The PDK used here is ASAP7 with modified .lib files: the timing, capacitance and power values were changed, while the .lef, .gds and wire RC files are unchanged. All results below are for the modified .lib, and differ from what the original PDK gives.

File: src/rtl/display_pkg.sv
// Shared raster constants and types for the scoreboard display path.
// Renderers import the coordinate widths and box geometry from here.
package display_pkg;

    localparam int PIX_X_W = 11;
    localparam int PIX_Y_W = 10;

    // 800x600 @ 72 Hz with a 50 MHz pixel clock
    localparam int DEF_H_ACTIVE     = 800;
    localparam int DEF_H_FP         = 56;
    localparam int DEF_H_SYNC       = 120;
    localparam int DEF_H_BP         = 64;
    localparam int DEF_V_ACTIVE     = 600;
    localparam int DEF_V_FP         = 37;
    localparam int DEF_V_SYNC       = 6;
    localparam int DEF_V_BP         = 23;
    localparam int DEF_BLINK_FRAMES = 36;

    localparam int BOX_X0 = 40;
    localparam int BOX_Y0 = 40;
    localparam int BOX_X1 = 759;
    localparam int BOX_Y1 = 559;

    typedef struct packed {
        logic [PIX_X_W-1:0] x;
        logic [PIX_Y_W-1:0] y;
        logic               video_on;
        logic               hsync;
        logic               vsync;
        logic               frame_start;
    } raster_t;

    function automatic int span_total(int active, int fp, int sync, int bp);
        return active + fp + sync + bp;
    endfunction

endpackage

File: src/rtl/blink_divider.sv
// Divides the frame-start strobe down to a blink toggle; blink flips on
// every BLINK_FRAMES-th tick, the first flip on the BLINK_FRAMES-th tick.
module blink_divider #(
    parameter int BLINK_FRAMES = 36
) (
    input  logic clk,
    input  logic rst_n,
    input  logic tick,
    output logic blink
);

    localparam int CW = (BLINK_FRAMES > 1) ? $clog2(BLINK_FRAMES) : 1;
    localparam logic [CW-1:0] LAST = CW'(BLINK_FRAMES - 1);

    if (BLINK_FRAMES < 1) begin : g_param_check
        $error("blink_divider: BLINK_FRAMES must be at least 1");
    end

    logic [CW-1:0] cnt;

    always_ff @(posedge clk or negedge rst_n) begin
        if (!rst_n) begin
            cnt   <= '0;
            blink <= 1'b0;
        end else if (tick) begin
            if (cnt == LAST) begin
                cnt   <= '0;
                blink <= ~blink;
            end else begin
                cnt <= cnt + CW'(1);
            end
        end
    end

endmodule

File: src/rtl/vga_timing_gen.sv
// Raster timing generator: coordinates, active-video, syncs, frame strobe and
// blink, all registered from the next counter values so they never skew.
module vga_timing_gen
    import display_pkg::*;
#(
    parameter int H_ACTIVE     = DEF_H_ACTIVE,
    parameter int H_FP         = DEF_H_FP,
    parameter int H_SYNC       = DEF_H_SYNC,
    parameter int H_BP         = DEF_H_BP,
    parameter int V_ACTIVE     = DEF_V_ACTIVE,
    parameter int V_FP         = DEF_V_FP,
    parameter int V_SYNC       = DEF_V_SYNC,
    parameter int V_BP         = DEF_V_BP,
    parameter bit HS_POL       = 1'b1,
    parameter bit VS_POL       = 1'b1,
    parameter int BLINK_FRAMES = DEF_BLINK_FRAMES
) (
    input  logic               clk,
    input  logic               rst_n,
    input  logic               pix_en,
    output logic [PIX_X_W-1:0] pixel_x,
    output logic [PIX_Y_W-1:0] pixel_y,
    output logic               video_on,
    output logic               hsync,
    output logic               vsync,
    output logic               frame_start,
    output logic               blink
);

    localparam int H_TOTAL  = span_total(H_ACTIVE, H_FP, H_SYNC, H_BP);
    localparam int V_TOTAL  = span_total(V_ACTIVE, V_FP, V_SYNC, V_BP);
    localparam int HS_START = H_ACTIVE + H_FP;
    localparam int HS_END   = HS_START + H_SYNC;
    localparam int VS_START = V_ACTIVE + V_FP;
    localparam int VS_END   = VS_START + V_SYNC;

    localparam logic [PIX_X_W-1:0] H_LAST = PIX_X_W'(H_TOTAL - 1);
    localparam logic [PIX_Y_W-1:0] V_LAST = PIX_Y_W'(V_TOTAL - 1);

    if (H_TOTAL > 2048 || V_TOTAL > 1024 || BLINK_FRAMES < 1) begin : g_param_check
        $error("vga_timing_gen: totals exceed coordinate widths or BLINK_FRAMES < 1");
    end

    logic [PIX_X_W-1:0] h_cnt, h_nxt;
    logic [PIX_Y_W-1:0] v_cnt, v_nxt;
    logic               h_wrap;
    logic               fs_nxt;
    raster_t            nxt;

    // Counters reset to the last position so the first enabled edge lands on (0,0).
    always_comb begin
        h_wrap = (h_cnt == H_LAST);
        h_nxt  = h_wrap ? '0 : h_cnt + PIX_X_W'(1);
        v_nxt  = v_cnt;
        if (h_wrap) begin
            v_nxt = (v_cnt == V_LAST) ? '0 : v_cnt + PIX_Y_W'(1);
        end
        fs_nxt = pix_en && (h_nxt == '0) && (v_nxt == '0);

        nxt.x           = h_nxt;
        nxt.y           = v_nxt;
        nxt.video_on    = (int'(h_nxt) < H_ACTIVE) && (int'(v_nxt) < V_ACTIVE);
        nxt.hsync       = ((int'(h_nxt) >= HS_START) && (int'(h_nxt) < HS_END)) ? HS_POL : ~HS_POL;
        nxt.vsync       = ((int'(v_nxt) >= VS_START) && (int'(v_nxt) < VS_END)) ? VS_POL : ~VS_POL;
        nxt.frame_start = fs_nxt;
    end

    always_ff @(posedge clk or negedge rst_n) begin
        if (!rst_n) begin
            h_cnt       <= H_LAST;
            v_cnt       <= V_LAST;
            pixel_x     <= '0;
            pixel_y     <= '0;
            video_on    <= 1'b0;
            hsync       <= ~HS_POL;
            vsync       <= ~VS_POL;
            frame_start <= 1'b0;
        end else begin
            frame_start <= 1'b0;
            if (pix_en) begin
                h_cnt       <= h_nxt;
                v_cnt       <= v_nxt;
                pixel_x     <= nxt.x;
                pixel_y     <= nxt.y;
                video_on    <= nxt.video_on;
                hsync       <= nxt.hsync;
                vsync       <= nxt.vsync;
                frame_start <= nxt.frame_start;
            end
        end
    end

    // Fed the pre-register strobe so blink flips on the same edge as frame_start.
    blink_divider #(
        .BLINK_FRAMES(BLINK_FRAMES)
    ) u_blink (
        .clk  (clk),
        .rst_n(rst_n),
        .tick (fs_nxt),
        .blink(blink)
    );

endmodule

File: config.mk
export PLATFORM = asap7
export DESIGN_NAME = vga_timing_gen
export DESIGN_NICKNAME = d
export VERILOG_FILES = /design/src/rtl/display_pkg.sv /design/src/rtl/blink_divider.sv /design/src/rtl/vga_timing_gen.sv
export SDC_FILE = /design/constraint.sdc
export NUM_CORES = 1
export LEC_CHECK = 0
export ABC_AREA = 1
export BUFFER_PORTS_ARGS = -buffer_cell BUFx3_ASAP7_75t_R
export CORE_AREA = 1 1 13 13.2
export CORNER = TC
export DETAILED_ROUTE_END_ITERATION = 8
export DIE_AREA = 0 0 14 14.2
export SLEW_MARGIN = 15
export SYNTH_ARGS = -nofsm -noshare
export SYNTH_HDL_FRONTEND = slang
export SYNTH_HIERARCHICAL = 1
export SYNTH_MINIMUM_KEEP_SIZE = 0
export SYNTH_SLANG_ARGS = --single-unit
export TC_NLDM_LIB_FILES = /design/modified/asap7sc7p5t_AO_RVT_TT_nldm_211120.lib /design/modified/asap7sc7p5t_INVBUF_RVT_TT_nldm_220122.lib /design/modified/asap7sc7p5t_OA_RVT_TT_nldm_211120.lib /design/modified/asap7sc7p5t_SIMPLE_RVT_TT_nldm_211120.lib /design/modified/asap7sc7p5t_SEQ_RVT_TT_nldm_220123.lib
File: constraint.sdc
# times in ps, capacitances in fF
create_clock -name clk -period 369 [get_ports clk]
set_input_delay 55.35 -clock clk [delete_from_list [all_inputs] [get_ports clk]]
set_output_delay 55.35 -clock clk [all_outputs]
set_load 1 [all_outputs]
File: asap7_excerpts/config.mk
# Excerpt of asap7/config.mk
# A value set with ?= is a default, which the design's own settings replace.
export DONT_USE_CELLS          = *x1p*_ASAP7* *xp*_ASAP7*
export DONT_USE_CELLS          += SDF* ICG*
export PLACE_DENSITY ?= 0.60
export MIN_ROUTING_LAYER       ?= M2
export MIN_CLK_ROUTING_LAYER   ?= M4
export MAX_ROUTING_LAYER       ?= M7
File: asap7_excerpts/tech.lef
# Excerpt of asap7/lef/asap7_tech_1x_201209.lef
LAYER M2
  TYPE ROUTING ;
  DIRECTION HORIZONTAL ;
  WIDTH 0.018 ;
  PITCH 0.045 0.036 ;
END M2
LAYER M3
  TYPE ROUTING ;
  DIRECTION VERTICAL ;
  PITCH 0.036 ;
  WIDTH 0.018 ;
END M3
LAYER M4
  TYPE ROUTING ;
  DIRECTION HORIZONTAL ;
  PITCH 0.048 ;
  WIDTH 0.024 ;
END M4
LAYER M5
  TYPE ROUTING ;
  DIRECTION VERTICAL ;
  PITCH 0.048 ;
  WIDTH 0.024 ;
END M5
LAYER M6
  TYPE ROUTING ;
  DIRECTION HORIZONTAL ;
  PITCH 0.064 ;
  WIDTH 0.032 ;
END M6
LAYER M7
  TYPE ROUTING ;
  DIRECTION VERTICAL ;
  PITCH 0.064 ;
  WIDTH 0.032 ;
  TYPE ROUTING ;
  DIRECTION VERTICAL ;
END M7
# Excerpt of asap7/lef/asap7sc7p5t_28_R_1x_220121a.lef
SITE asap7sc7p5t
  CLASS CORE ;
  SIZE 0.054 BY 0.270 ;
END asap7sc7p5t
File: asap7_excerpts/setRC.tcl
# Excerpt of asap7/setRC.tcl
# kohm/um and fF/um, for estimates until the routed wires are extracted.
set_layer_rc -layer M2 -resistance 4.62311E-02 -capacitance 1.84542E-01
set_layer_rc -layer M3 -resistance 3.63251E-02 -capacitance 1.53955E-01
set_layer_rc -layer M4 -resistance 2.03083E-02 -capacitance 1.89434E-01
set_layer_rc -layer M5 -resistance 1.93005E-02 -capacitance 1.71593E-01
set_layer_rc -layer M6 -resistance 1.18619E-02 -capacitance 1.76146E-01
set_layer_rc -layer M7 -resistance 1.25311E-02 -capacitance 1.47030E-01
set_wire_rc -signal -resistance 3.23151E-02 -capacitance 1.73323E-01
set_wire_rc -clock -resistance 5.13971E-02 -capacitance 1.44549E-01
File: asap7_excerpts/modified/cells.lib
/* Modified .lib (not the original ASAP7 values) */
/* An excerpt, not the whole library; the values are the modified ones that the flow read. It holds,
   for a selection of cell families, the type with the most instances after synthesis. Some cells of
   the worst setup path after synthesis are included. Delay tables are given for some arcs of that
   path, cut to the rows and columns near its slews and loads. Of an arc's conditions, only those
   that set its delay on the path are kept. The other tables are samples, cut to their first index
   points. All files have the units and conditions of the first. Everything else is left out. */
/* /design/modified/asap7sc7p5t_AO_RVT_TT_nldm_211120.lib (modified) */
library (asap7sc7p5t_AO_RVT_TT_nldm_211120) {
  delay_model : table_lookup;
  capacitive_load_unit (1,ff);
  leakage_power_unit : "1pW";
  time_unit : "1ps";
  voltage_unit : "1V";
  nom_voltage : 0.7;
  lu_table_template (delay_template_7x7_x1) {
    variable_1 : input_net_transition;
    variable_2 : total_output_net_capacitance;
  }
  power_lut_template (power_template_7x7_x1) {
    variable_1 : input_transition_time;
    variable_2 : total_output_net_capacitance;
  }
  cell (AO21x1_ASAP7_75t_R) {
    area : 0.08748;
    leakage_power () {
      value : 196.559;
    }
    pin (Y) {
      direction : output;
      function : "(A1 * A2) + (B)";
      timing () {
        related_pin : "A1";
        timing_sense : positive_unate;
        timing_type : combinational;
        cell_rise (delay_template_7x7_x1) {
          index_1 ("5, 10, 20");
          index_2 ("0.72, 1.44");
          values ( \
            "18.5114, 22.1447", \
            "19.7414, 23.3729", \
            "22.0008, 25.6362" \
          );
        }
      }
      internal_power () {
        related_pin : "B";
        when : "(!A1 * !A2)";
        rise_power (power_template_7x7_x1) {
          index_1 ("5, 10, 20");
          index_2 ("0.72, 1.44, 2.88");
          values ( \
            "0.116233, 0.120895, 0.124712", \
            "0.111449, 0.115848, 0.119805", \
            "0.106761, 0.110469, 0.115462" \
          );
        }
      }
    }
    pin (A1) {
      direction : input;
      capacitance : 0.505983;
    }
    pin (A2) {
      direction : input;
      capacitance : 0.518718;
    }
    pin (B) {
      direction : input;
      capacitance : 0.519371;
    }
  }
}
/* /design/modified/asap7sc7p5t_INVBUF_RVT_TT_nldm_220122.lib (modified) */
library (asap7sc7p5t_INVBUF_RVT_TT_nldm_211120) {
  lu_table_template (delay_template_7x7_x1) {
    variable_1 : input_net_transition;
    variable_2 : total_output_net_capacitance;
  }
  cell (BUFx2_ASAP7_75t_R) {
    area : 0.0729;
    leakage_power () {
      value : 171.897;
    }
    pin (Y) {
      direction : output;
      function : "A";
      timing () {
        related_pin : "A";
        timing_sense : positive_unate;
        timing_type : combinational;
        cell_rise (delay_template_7x7_x1) {
          index_1 ("5, 10, 20");
          index_2 ("1.44, 2.88, 5.76");
          values ( \
            "12.8543, 15.371, 19.9061", \
            "14.2036, 16.6675, 21.2857", \
            "16.6558, 19.1363, 23.6513" \
          );
        }
      }
    }
    pin (A) {
      direction : input;
      capacitance : 0.544965;
    }
  }
  cell (INVx1_ASAP7_75t_R) {
    area : 0.04374;
    leakage_power () {
      value : 53.2052;
    }
    pin (Y) {
      direction : output;
      function : "!A";
    }
    pin (A) {
      direction : input;
      capacitance : 0.650924;
    }
  }
  cell (INVx4_ASAP7_75t_R) {
    area : 0.08748;
    pin (Y) {
      direction : output;
      function : "!A";
      timing () {
        related_pin : "A";
        timing_sense : negative_unate;
        timing_type : combinational;
        cell_fall (delay_template_7x7_x1) {
          index_1 ("20, 40");
          index_2 ("2.88, 5.76, 11.52");
          values ( \
            "10.4624, 14.106, 19.714", \
            "13.7026, 18.7974, 26.3426" \
          );
        }
      }
    }
    pin (A) {
      direction : input;
      capacitance : 2.45327;
    }
  }
}
/* /design/modified/asap7sc7p5t_OA_RVT_TT_nldm_211120.lib (modified) */
library (asap7sc7p5t_OA_RVT_TT_nldm_211120) {
  lu_table_template (delay_template_7x7_x1) {
    variable_1 : input_net_transition;
    variable_2 : total_output_net_capacitance;
  }
  cell (OAI21x1_ASAP7_75t_R) {
    area : 0.11664;
    leakage_power () {
      value : 149.891;
    }
    pin (Y) {
      direction : output;
      function : "(!A1 * !A2) + (!B)";
      timing () {
        related_pin : "A1";
        timing_sense : negative_unate;
        timing_type : combinational;
        cell_rise (delay_template_7x7_x1) {
          index_1 ("5, 10, 20");
          index_2 ("0.72, 1.44");
          values ( \
            "7.85202, 10.0179", \
            "9.00494, 11.1925", \
            "11.3964, 13.6975" \
          );
        }
      }
    }
    pin (A1) {
      direction : input;
      capacitance : 1.01228;
    }
    pin (A2) {
      direction : input;
      capacitance : 0.866772;
    }
    pin (B) {
      direction : input;
      capacitance : 1.13813;
    }
  }
}
/* /design/modified/asap7sc7p5t_SIMPLE_RVT_TT_nldm_211120.lib (modified) */
library (asap7sc7p5t_SIMPLE_RVT_TT_nldm_211120) {
  lu_table_template (delay_template_7x7_x1) {
    variable_1 : input_net_transition;
    variable_2 : total_output_net_capacitance;
  }
  power_lut_template (power_template_7x7_x1) {
    variable_1 : input_transition_time;
    variable_2 : total_output_net_capacitance;
  }
  cell (AND3x1_ASAP7_75t_R) {
    area : 0.08748;
    leakage_power () {
      value : 145.094;
    }
    pin (Y) {
      direction : output;
      function : "(A * B * C)";
    }
    pin (A) {
      direction : input;
      capacitance : 0.507189;
    }
    pin (B) {
      direction : input;
      capacitance : 0.475593;
    }
    pin (C) {
      direction : input;
      capacitance : 0.474969;
    }
  }
  cell (AND3x2_ASAP7_75t_R) {
    area : 0.10206;
    pin (Y) {
      direction : output;
      function : "(A * B * C)";
      timing () {
        related_pin : "A";
        timing_sense : positive_unate;
        timing_type : combinational;
        cell_rise (delay_template_7x7_x1) {
          index_1 ("5, 10, 20");
          index_2 ("1.44, 2.88, 5.76");
          values ( \
            "17.4825, 20.2362, 24.7983", \
            "18.3447, 21.1657, 25.7471", \
            "20.1961, 22.9325, 27.4907" \
          );
        }
      }
    }
    pin (A) {
      direction : input;
      capacitance : 0.507794;
    }
    pin (B) {
      direction : input;
      capacitance : 0.473692;
    }
    pin (C) {
      direction : input;
      capacitance : 0.502338;
    }
  }
  cell (NAND2x1_ASAP7_75t_R) {
    area : 0.08748;
    leakage_power () {
      value : 140.503;
    }
    pin (Y) {
      direction : output;
      function : "(!A) + (!B)";
    }
    pin (A) {
      direction : input;
      capacitance : 1.0694;
    }
    pin (B) {
      direction : input;
      capacitance : 1.06956;
    }
  }
  cell (NAND2x2_ASAP7_75t_R) {
    area : 0.1458;
    pin (Y) {
      direction : output;
      function : "(!A) + (!B)";
      timing () {
        related_pin : "B";
        timing_sense : negative_unate;
        timing_type : combinational;
        cell_rise (delay_template_7x7_x1) {
          index_1 ("5, 10");
          index_2 ("5.76, 11.52, 23.04");
          values ( \
            "17.2298, 28.5582, 50.9775", \
            "18.838, 30.2032, 52.6349" \
          );
        }
      }
    }
    pin (A) {
      direction : input;
      capacitance : 2.07581;
    }
    pin (B) {
      direction : input;
      capacitance : 2.20268;
    }
  }
  cell (NOR2x1_ASAP7_75t_R) {
    area : 0.08748;
    leakage_power () {
      value : 74.6771;
    }
    pin (Y) {
      direction : output;
      function : "(!A * !B)";
      internal_power () {
        related_pin : "B";
        rise_power (power_template_7x7_x1) {
          index_1 ("5, 10");
          index_2 ("0.72, 1.44");
          values ( \
            "0.314752, 0.32092", \
            "0.304773, 0.314265" \
          );
        }
      }
    }
    pin (A) {
      direction : input;
      capacitance : 1.01137;
    }
    pin (B) {
      direction : input;
      capacitance : 1.02735;
    }
  }
  cell (NOR3x1_ASAP7_75t_R) {
    area : 0.16038;
    pin (Y) {
      direction : output;
      function : "(!A * !B * !C)";
      timing () {
        related_pin : "C";
        timing_sense : negative_unate;
        timing_type : combinational;
        cell_fall (delay_template_7x7_x1) {
          index_1 ("20, 40, 80");
          index_2 ("1.44, 2.88, 5.76");
          values ( \
            "12.2712, 15.3742, 21.4376", \
            "16.3423, 19.8749, 25.968", \
            "22.2793, 26.8921, 34.637" \
          );
        }
      }
    }
    pin (A) {
      direction : input;
      capacitance : 1.329;
    }
    pin (B) {
      direction : input;
      capacitance : 1.29099;
    }
    pin (C) {
      direction : input;
      capacitance : 1.24755;
    }
  }
  cell (OR2x2_ASAP7_75t_R) {
    area : 0.08748;
    leakage_power () {
      value : 165.205;
    }
    pin (Y) {
      direction : output;
      function : "(A) + (B)";
      timing () {
        related_pin : "A";
        timing_sense : positive_unate;
        timing_type : combinational;
        cell_rise (delay_template_7x7_x1) {
          index_1 ("5, 10");
          index_2 ("1.44, 2.88");
          values ( \
            "13.27, 15.6897", \
            "14.5353, 16.9664" \
          );
        }
      }
    }
    pin (A) {
      direction : input;
      capacitance : 0.476314;
    }
    pin (B) {
      direction : input;
      capacitance : 0.489518;
    }
  }
  cell (TIEHIx1_ASAP7_75t_R) {
    area : 0.04374;
    leakage_power () {
      value : 1.2188;
    }
    pin (H) {
      direction : output;
      function : "1";
    }
  }
  cell (XOR2x1_ASAP7_75t_R) {
    area : 0.17496;
    pin (Y) {
      direction : output;
      function : "(A * !B) + (!A * B)";
      timing () {
        related_pin : "A";
        timing_sense : positive_unate;
        timing_type : combinational;
        when : "!B";
        cell_rise (delay_template_7x7_x1) {
          index_1 ("10, 20");
          index_2 ("0.72, 1.44");
          values ( \
            "17.3874, 20.2312", \
            "20.345, 23.1603" \
          );
        }
      }
    }
    pin (A) {
      direction : input;
      capacitance : 1.10887;
    }
    pin (B) {
      direction : input;
      capacitance : 1.11148;
    }
  }
  cell (XOR2x2_ASAP7_75t_R) {
    area : 0.16038;
    leakage_power () {
      value : 256.046;
    }
    pin (Y) {
      direction : output;
      function : "(A * !B) + (!A * B)";
    }
    pin (A) {
      direction : input;
      capacitance : 0.672211;
    }
    pin (B) {
      direction : input;
      capacitance : 0.709583;
    }
  }
}
/* /design/modified/asap7sc7p5t_SEQ_RVT_TT_nldm_220123.lib (modified) */
library (asap7sc7p5t_SEQ_RVT_TT_nldm_220123) {
  lu_table_template (delay_template_7x7) {
    variable_1 : input_net_transition;
    variable_2 : total_output_net_capacitance;
  }
  power_lut_template (passive_power_template_7x1) {
    variable_1 : input_transition_time;
  }
  cell (DFFASRHQNx1_ASAP7_75t_R) {
    area : 0.37908;
    leakage_power () {
      value : 415.519;
    }
    pin (QN) {
      direction : output;
      function : "IQN";
      timing () {
        related_pin : "CLK";
        timing_sense : non_unate;
        timing_type : rising_edge;
        cell_fall (delay_template_7x7) {
          index_1 ("5, 10, 20");
          index_2 ("2.88, 5.76, 11.52");
          values ( \
            "62.511, 75.0001, 95.1018", \
            "64.1192, 76.6083, 96.7144", \
            "67.2448, 79.7361, 99.8439" \
          );
        }
      }
    }
    pin (CLK) {
      direction : input;
      capacitance : 0.379577;
      internal_power () {
        when : "(!D * !RESETN * !SETN * !QN)";
        rise_power (passive_power_template_7x1) {
          index_1 ("5, 10, 20");
          values ( \
            "0.435233, 0.430496, 0.422542" \
          );
        }
      }
    }
    pin (D) {
      direction : input;
      capacitance : 0.460577;
    }
    pin (RESETN) {
      direction : input;
      capacitance : 0.606628;
    }
    pin (SETN) {
      direction : input;
      capacitance : 0.885149;
    }
    ff (IQN,IQNN) {
      clear : "!SETN";
      clocked_on : "CLK";
      next_state : "!D";
      preset : "!RESETN";
    }
  }
}
Results with the modified .lib:
# After elaboration in Yosys (flattened, before gate mapping)

Index checks and enable logic that the tools add are counted.

Output and inout bits: 26
Word-level logic and storage cells: 38
Input port bits: 3
Register bits: 53

Magnitude comparators: 6
$add $sub $neg: 3
Equality and inequality tests: 3
Bitwise gates (word level): 1
Reduce and logical (&&, ||, !) cells: 8
Muxes and demuxes: 7

Operators with widths:

| kind                                                                                  | number |
|---|---|
| 11-bit by 10-bit < comparator with 1-bit output, second input constant                | 2 |
| 10-bit < comparator, second input constant                                            | 2 |
| 10-bit two-way mux                                                                    | 2 |
| 11-bit by 1-bit adder with 11-bit output, second input constant                       | 1 |
| 11-bit == test, second input constant                                                 | 1 |
| 11-bit by 10-bit greater-or-equal comparator with 1-bit output, second input constant | 1 |
| 11-bit zero test                                                                      | 1 |
| 11-bit two-way mux                                                                    | 1 |
| 10-bit by 1-bit adder with 10-bit output, second input constant                       | 1 |
| 10-bit == test, second input constant                                                 | 1 |
| 10-bit greater-or-equal comparator, second input constant                             | 1 |
| 10-bit zero test                                                                      | 1 |
| 6-bit by 1-bit adder with 6-bit output, second input constant                         | 1 |
| 6-bit == test, second input constant                                                  | 1 |
| 6-bit two-way mux                                                                     | 1 |
| 1-bit logical AND                                                                     | 5 |
| 1-bit two-way mux                                                                     | 3 |
| 2-bit AND reduction                                                                   | 1 |
| 1-bit NOT                                                                             | 1 |

# Longest topological paths before layout

Depth after elaboration: 6
Gate-level depth with buffers: 15
Depth with buffers taken out: 14

# Modules after synthesis

Netlist, hierarchy kept.

By module, submodules not included:

| module         | cells each | seq. area each (um2) | area an instance (um2) | instances |
|---|---|---|---|---|
| vga_timing_gen | 293        | 13.268               | 36.465                 | 1 |
| blink_divider  | 43         | 2.654                | 5.978                  | 1 |

# Worst setup path after synthesis

No wires, ideal clock.

Kind: register to register
Start point: reg pixel_x[5] (netlist name)
End point: reg u_blink.cnt[4]
Setup time: 19.5 ps
Path slack: 79.4 ps
Cell stages (with the launch flop): 13
Period minus slack after synthesis: 289.6 ps
Buffers on the path: 0
Data required time: 349.5 ps
Arrival time: 270.1 ps
Cell sequence: DFFASRHQNx1 > INVx4 > NOR2x1 > AND3x4 > NAND2x2 > NOR3x1 > NOR2x2 > AND4x1 > AND4x1 > INVx4 > NOR2x2 > AND3x2 > XOR2x1

RTL lines:

| what                 | line                | source |
|---|---|---|
| end signal, assigned | blink_divider.sv:30 | `cnt <= cnt + CW'(1);` |
| end, declared        | blink_divider.sv:19 | `logic [CW-1:0] cnt;` |

# The excerpt's cells in the synthesized netlist

Instances and area:

| cell             | number | total area (um2) |
|---|---|---|
| NOR2x1           | 68     | 5.949 |
| DFFASRHQNx1      | 42     | 15.921 |
| INVx1            | 41     | 1.793 |
| AO21x1           | 33     | 2.887 |
| AND3x1           | 22     | 1.925 |
| OAI21x1          | 21     | 2.449 |
| BUFx2            | 17     | 1.239 |
| NOR3x1           | 9      | 1.443 |
| XOR2x2           | 9      | 1.443 |
| NAND2x1          | 9      | 0.787 |
| OR2x2            | 5      | 0.437 |
| INVx4            | 3      | 0.262 |
| AND3x2           | 2      | 0.204 |
| TIEHIx1          | 2      | 0.087 |
| XOR2x1           | 1      | 0.175 |
| NAND2x2          | 1      | 0.146 |
| other types (15) | 51     | 5.293 |
| all cells        | 336    | 42.442 |

# Slew, load and delay along the worst setup path after synthesis

No wires, ideal clock.

Kind: register to register
Clock arrival at the launching flip-flop: 0.0 ps

Arcs:

| cell        | arc     | edges      | input transition (ps) | fanout | load capacitance (fF) | cell delay (ps) |
|---|---|---|---|---|---|---|
| DFFASRHQNx1 | CLK->QN | rise->fall | 0.0                   | 3      | 4.49                  | 67.9 |
| INVx4       | A->Y    | fall->rise | 45.0                  | 3      | 2.28                  | 15.6 |
| NOR2x1      | B->Y    | rise->fall | 17.5                  | 1      | 0.86                  | 7.3 |
| AND3x4      | A->Y    | fall->fall | 9.6                   | 6      | 4.76                  | 17.7 |
| NAND2x2     | B->Y    | fall->rise | 9.9                   | 8      | 9.11                  | 25.4 |
| NOR3x1      | C->Y    | rise->fall | 46.1                  | 1      | 2.06                  | 18.8 |
| NOR2x2      | B->Y    | fall->rise | 19.6                  | 5      | 4.62                  | 12.2 |
| AND4x1      | B->Y    | rise->rise | 16.6                  | 1      | 0.51                  | 19.0 |
| AND4x1      | A->Y    | rise->rise | 8.4                   | 4      | 4.07                  | 28.2 |
| INVx4       | A->Y    | rise->fall | 27.9                  | 2      | 3.39                  | 12.5 |
| NOR2x2      | B->Y    | fall->rise | 13.3                  | 5      | 2.64                  | 8.4 |
| AND3x2      | A->Y    | rise->rise | 13.2                  | 2      | 2.08                  | 20.2 |
| XOR2x1      | A->Y    | rise->rise | 11.5                  | 1      | 0.46                  | 16.8 |

Arrival time: 270.1 ps
Data required time: 349.5 ps
Path slack: 79.4 ps

Results with the modified .lib:
==> reports/qor.csv <==
stage,metric,value,unit
setup_path,r2r startpoint,pixel_x[5],
clock_tree,"Reg clk slew, reported paths",18,ps
place,DP HPWL,607,um
grt,Tot GR Track Use,4.96,%
floorplanning,boundary pin count,29,
floorplanning,num rows,44,
clock_tree,post-CTS setup buffers,0,
yosys,adder-cell share of the synthesized area,0,%
yosys,Syn Inst Count,336,
clock_tree,CTS buffer count,5,
layout,final-stage net count,396,
yosys,largest family of logic cells by synthesized area,simple AND/OR/NAND/NOR gates,
layout,final core occ,34.4,%
grt,vias in the first global route,2638,
timing,minimum clock period,310,ps
timing,Final setup viols,0,
route,post-route ant nets,0,
timing,RSZ-0062 raised after global routing,false,
setup_path,Worst setup EP type,register,
power_and_ir_drop,Pleak,45.3,nW
power_and_ir_drop,worst ir drop on vdd,2710,uV
yosys,asr flop ratio synth,100,%
yosys,simple-gate share of the synthesized area,35.2,%
layout,Area Growth Syn to Fin,14.8,%
timing,setup tns final,0,ps
floorplanning,Die Y,14.2,um
clock_tree,hold buffers post-CTS,0,
timing,Fmax,3.23,GHz
layout,most frequent cells in the layout,"NOR2x1, DFFASRHQNx1, TIEHIx1, INVx1, AO21x1",
setup_path,CP Launch Type,register,
layout,n_diodes,0,
worst_hold_path,Worst Hold Class,in2async,
route,drt total wl,774,um
yosys,Compound-Gate Fraction of Synth Area,13.3,%
clock_tree,TritonCTS clock tree,built,
setup_path,WS Path Type,reg2reg,
timing,count of final hold-check violations,0,
setup_path,"setup slack, reg-to-reg",59,ps
power_and_ir_drop,PwrDens,11200,nW/um^2
timing,WHS,18.8,ps
setup_path,Worst EP arrival,336,ps
timing,worst slew margin relative to its limit,70.5,%
yosys,number of synthesized register bits,42,
clock_tree,clk buf depth,2,
power_and_ir_drop,total power,0.548,mW
run_status,outcome,"finished, final reports clean",
yosys,Synth Flop Type,DFFASRHQNx1,
clock_tree,CTS resizes,0,
clock_tree,TritonCTS Sinks,42,
grt,first-pass GRT wire length,1.27,mm
floorplanning,Starting Density,29.9,%
timing,clock skew,2.61,ps
yosys,syn avg cell area,0.126,um^2
clock_tree,H-tree levels,2,
run,MaxCap Viol Count,0,
setup_path,Worst Path Required,395,ps
setup_path,Critical path origin,pixel_x[5],
timing,fin crit share,83.9,%
grt,largest net degree at the start of global routing,43,
clock_tree,Root Driver,BUFx4,
yosys,Synth cell types,31,
route,First-pass DRT Iterations,2,
place,Port Buf Inserts,28,
floorplanning,total die area,199,um^2
clock_tree,Worst-Skew Late Latency,42,ps
grt,GRT overflow,0,
yosys,xor and xnor area share after synthesis,4.57,%
route,# DRC,0,
setup_path,reg2reg end,u_blink/cnt[4],
setup_path,worst-path maximum fanout,8,
yosys,synthesis warning total,33,
route,Via Count,2781,
yosys,post-synthesis sequential area ratio,37.5,%
route,WL per Instance,1.61,um
timing,"Slew Viols, Final",0,
floorplanning,Chip Width,14,um
yosys,"Cell Area, Synth",42.4,um^2
route,DR iter-0 viols,56,
floorplanning,Core Region,142,um^2
timing,slew at the pin with the worst max-slew slack,94.3,ps
place,GP Congestion,0.535,
layout,"commonest non-fill, non-tap cell in the layout",NOR2x1,
route,Via density,5.77,
setup_path,R2R cell count,12,
layout,share of post-route cells with drive strength above 1,24.9,%
## synth_stat cells (5+ instances only)
cell          n  area, um^2
AND2x2       21        1.84
NAND2x1       9       0.787
AND4x1        6       0.612
DFFASRHQNx1  42        15.9
NOR2x2        6       0.875
NOR2x1       68        5.95
OAI21x1      21        2.45
NOR3x1        9        1.44
XOR2x2        9        1.44
INVx1        41        1.79
OR2x2         5       0.437
BUFx2        17        1.24
AO21x1       33        2.89
AND3x1       22        1.92
## kinds of logic (layout without fill, tap and decap cells)
family,Yosys count,count (layout)
compound gates,57,57
xor+xnor,12,12
buf+inv,69,87
flops,42,42
other cells,2,42
simple gates,154,154
## flip-flops by register name (all words and copies together), names as in the netlist
register	count
hsync	1
u_blink/cnt	6
pixel_y	10
u_blink/blink	1
v_cnt	5
pixel_x	11
video_on	1
h_cnt	5
vsync	1
frame_start	1
## layer usage
metal / global-route usage (%) / wire length (um)
M5: 0.997 / 17
M4: 1.76 / 54
M2: 11.6 / 334
M7: 0 / 0
M6: 0 / 0
M3: 9.78 / 368
## power breakdown
| part | switching, mW | internal (mW) | total [mW] |
|---|---|---|---|
| clock | 0.0402 | 0.0673 | 0.108 |
| combinational | 0.0809 | 0.114 | 0.195 |
| sequential | 0.0293 | 0.216 | 0.246 |
## critical path: stages, from the launching register on
cell and delay, ps:
DFFASRHQNx1 73, INVx4 17, NOR2x1 8, AND3x4 18, NAND2x2 27, NOR3x1 21
NOR2x2 13, AND4x1 20, AND4x1 29, INVx4 14, NOR2x2 9, AND3x2 21
XOR2x1 17
## how the worst max path moves through the flow
stage,to,cells past startpoint
5_1_grt,u_blink/cnt[4],12
3_3_place_gp,u_blink/cnt[4],12
4_1_cts,u_blink/cnt[4],12
3_5_place_dp,u_blink/cnt[4],12
2_1_floorplan,u_blink/cnt[4],12
6_report,u_blink/cnt[4],12
## cell type report
| class | count | area (um^2) |
|---|---|---|
| well taps | 88 | 2.57 |
| clock buffers | 7 | 0.802 |
| flip-flops and latches | 42 | 15.9 |
| inverters | 50 | 2.43 |
| fillers | 705 | 93.1 |
| tie cells | 42 | 1.84 |
| multi-input cells | 223 | 22.6 |
| repair buffers | 29 | 2.54 |
| clock inverters | 1 | 0.0583 |
## metrics by stage
stage / cells / setup WS, ps / instance area, um^2
global route: 482 / 50.9 / 48.7
detailed placement: 474 / 60.0 / 47.9
global placement: 474 / 65.1 / 47.9
CTS: 482 / 60.1 / 48.7
floorplan: 376 / 79.4 / 44.2
finish: 482 / 59.3 / 48.7
(Power assumes the default switching activity.)
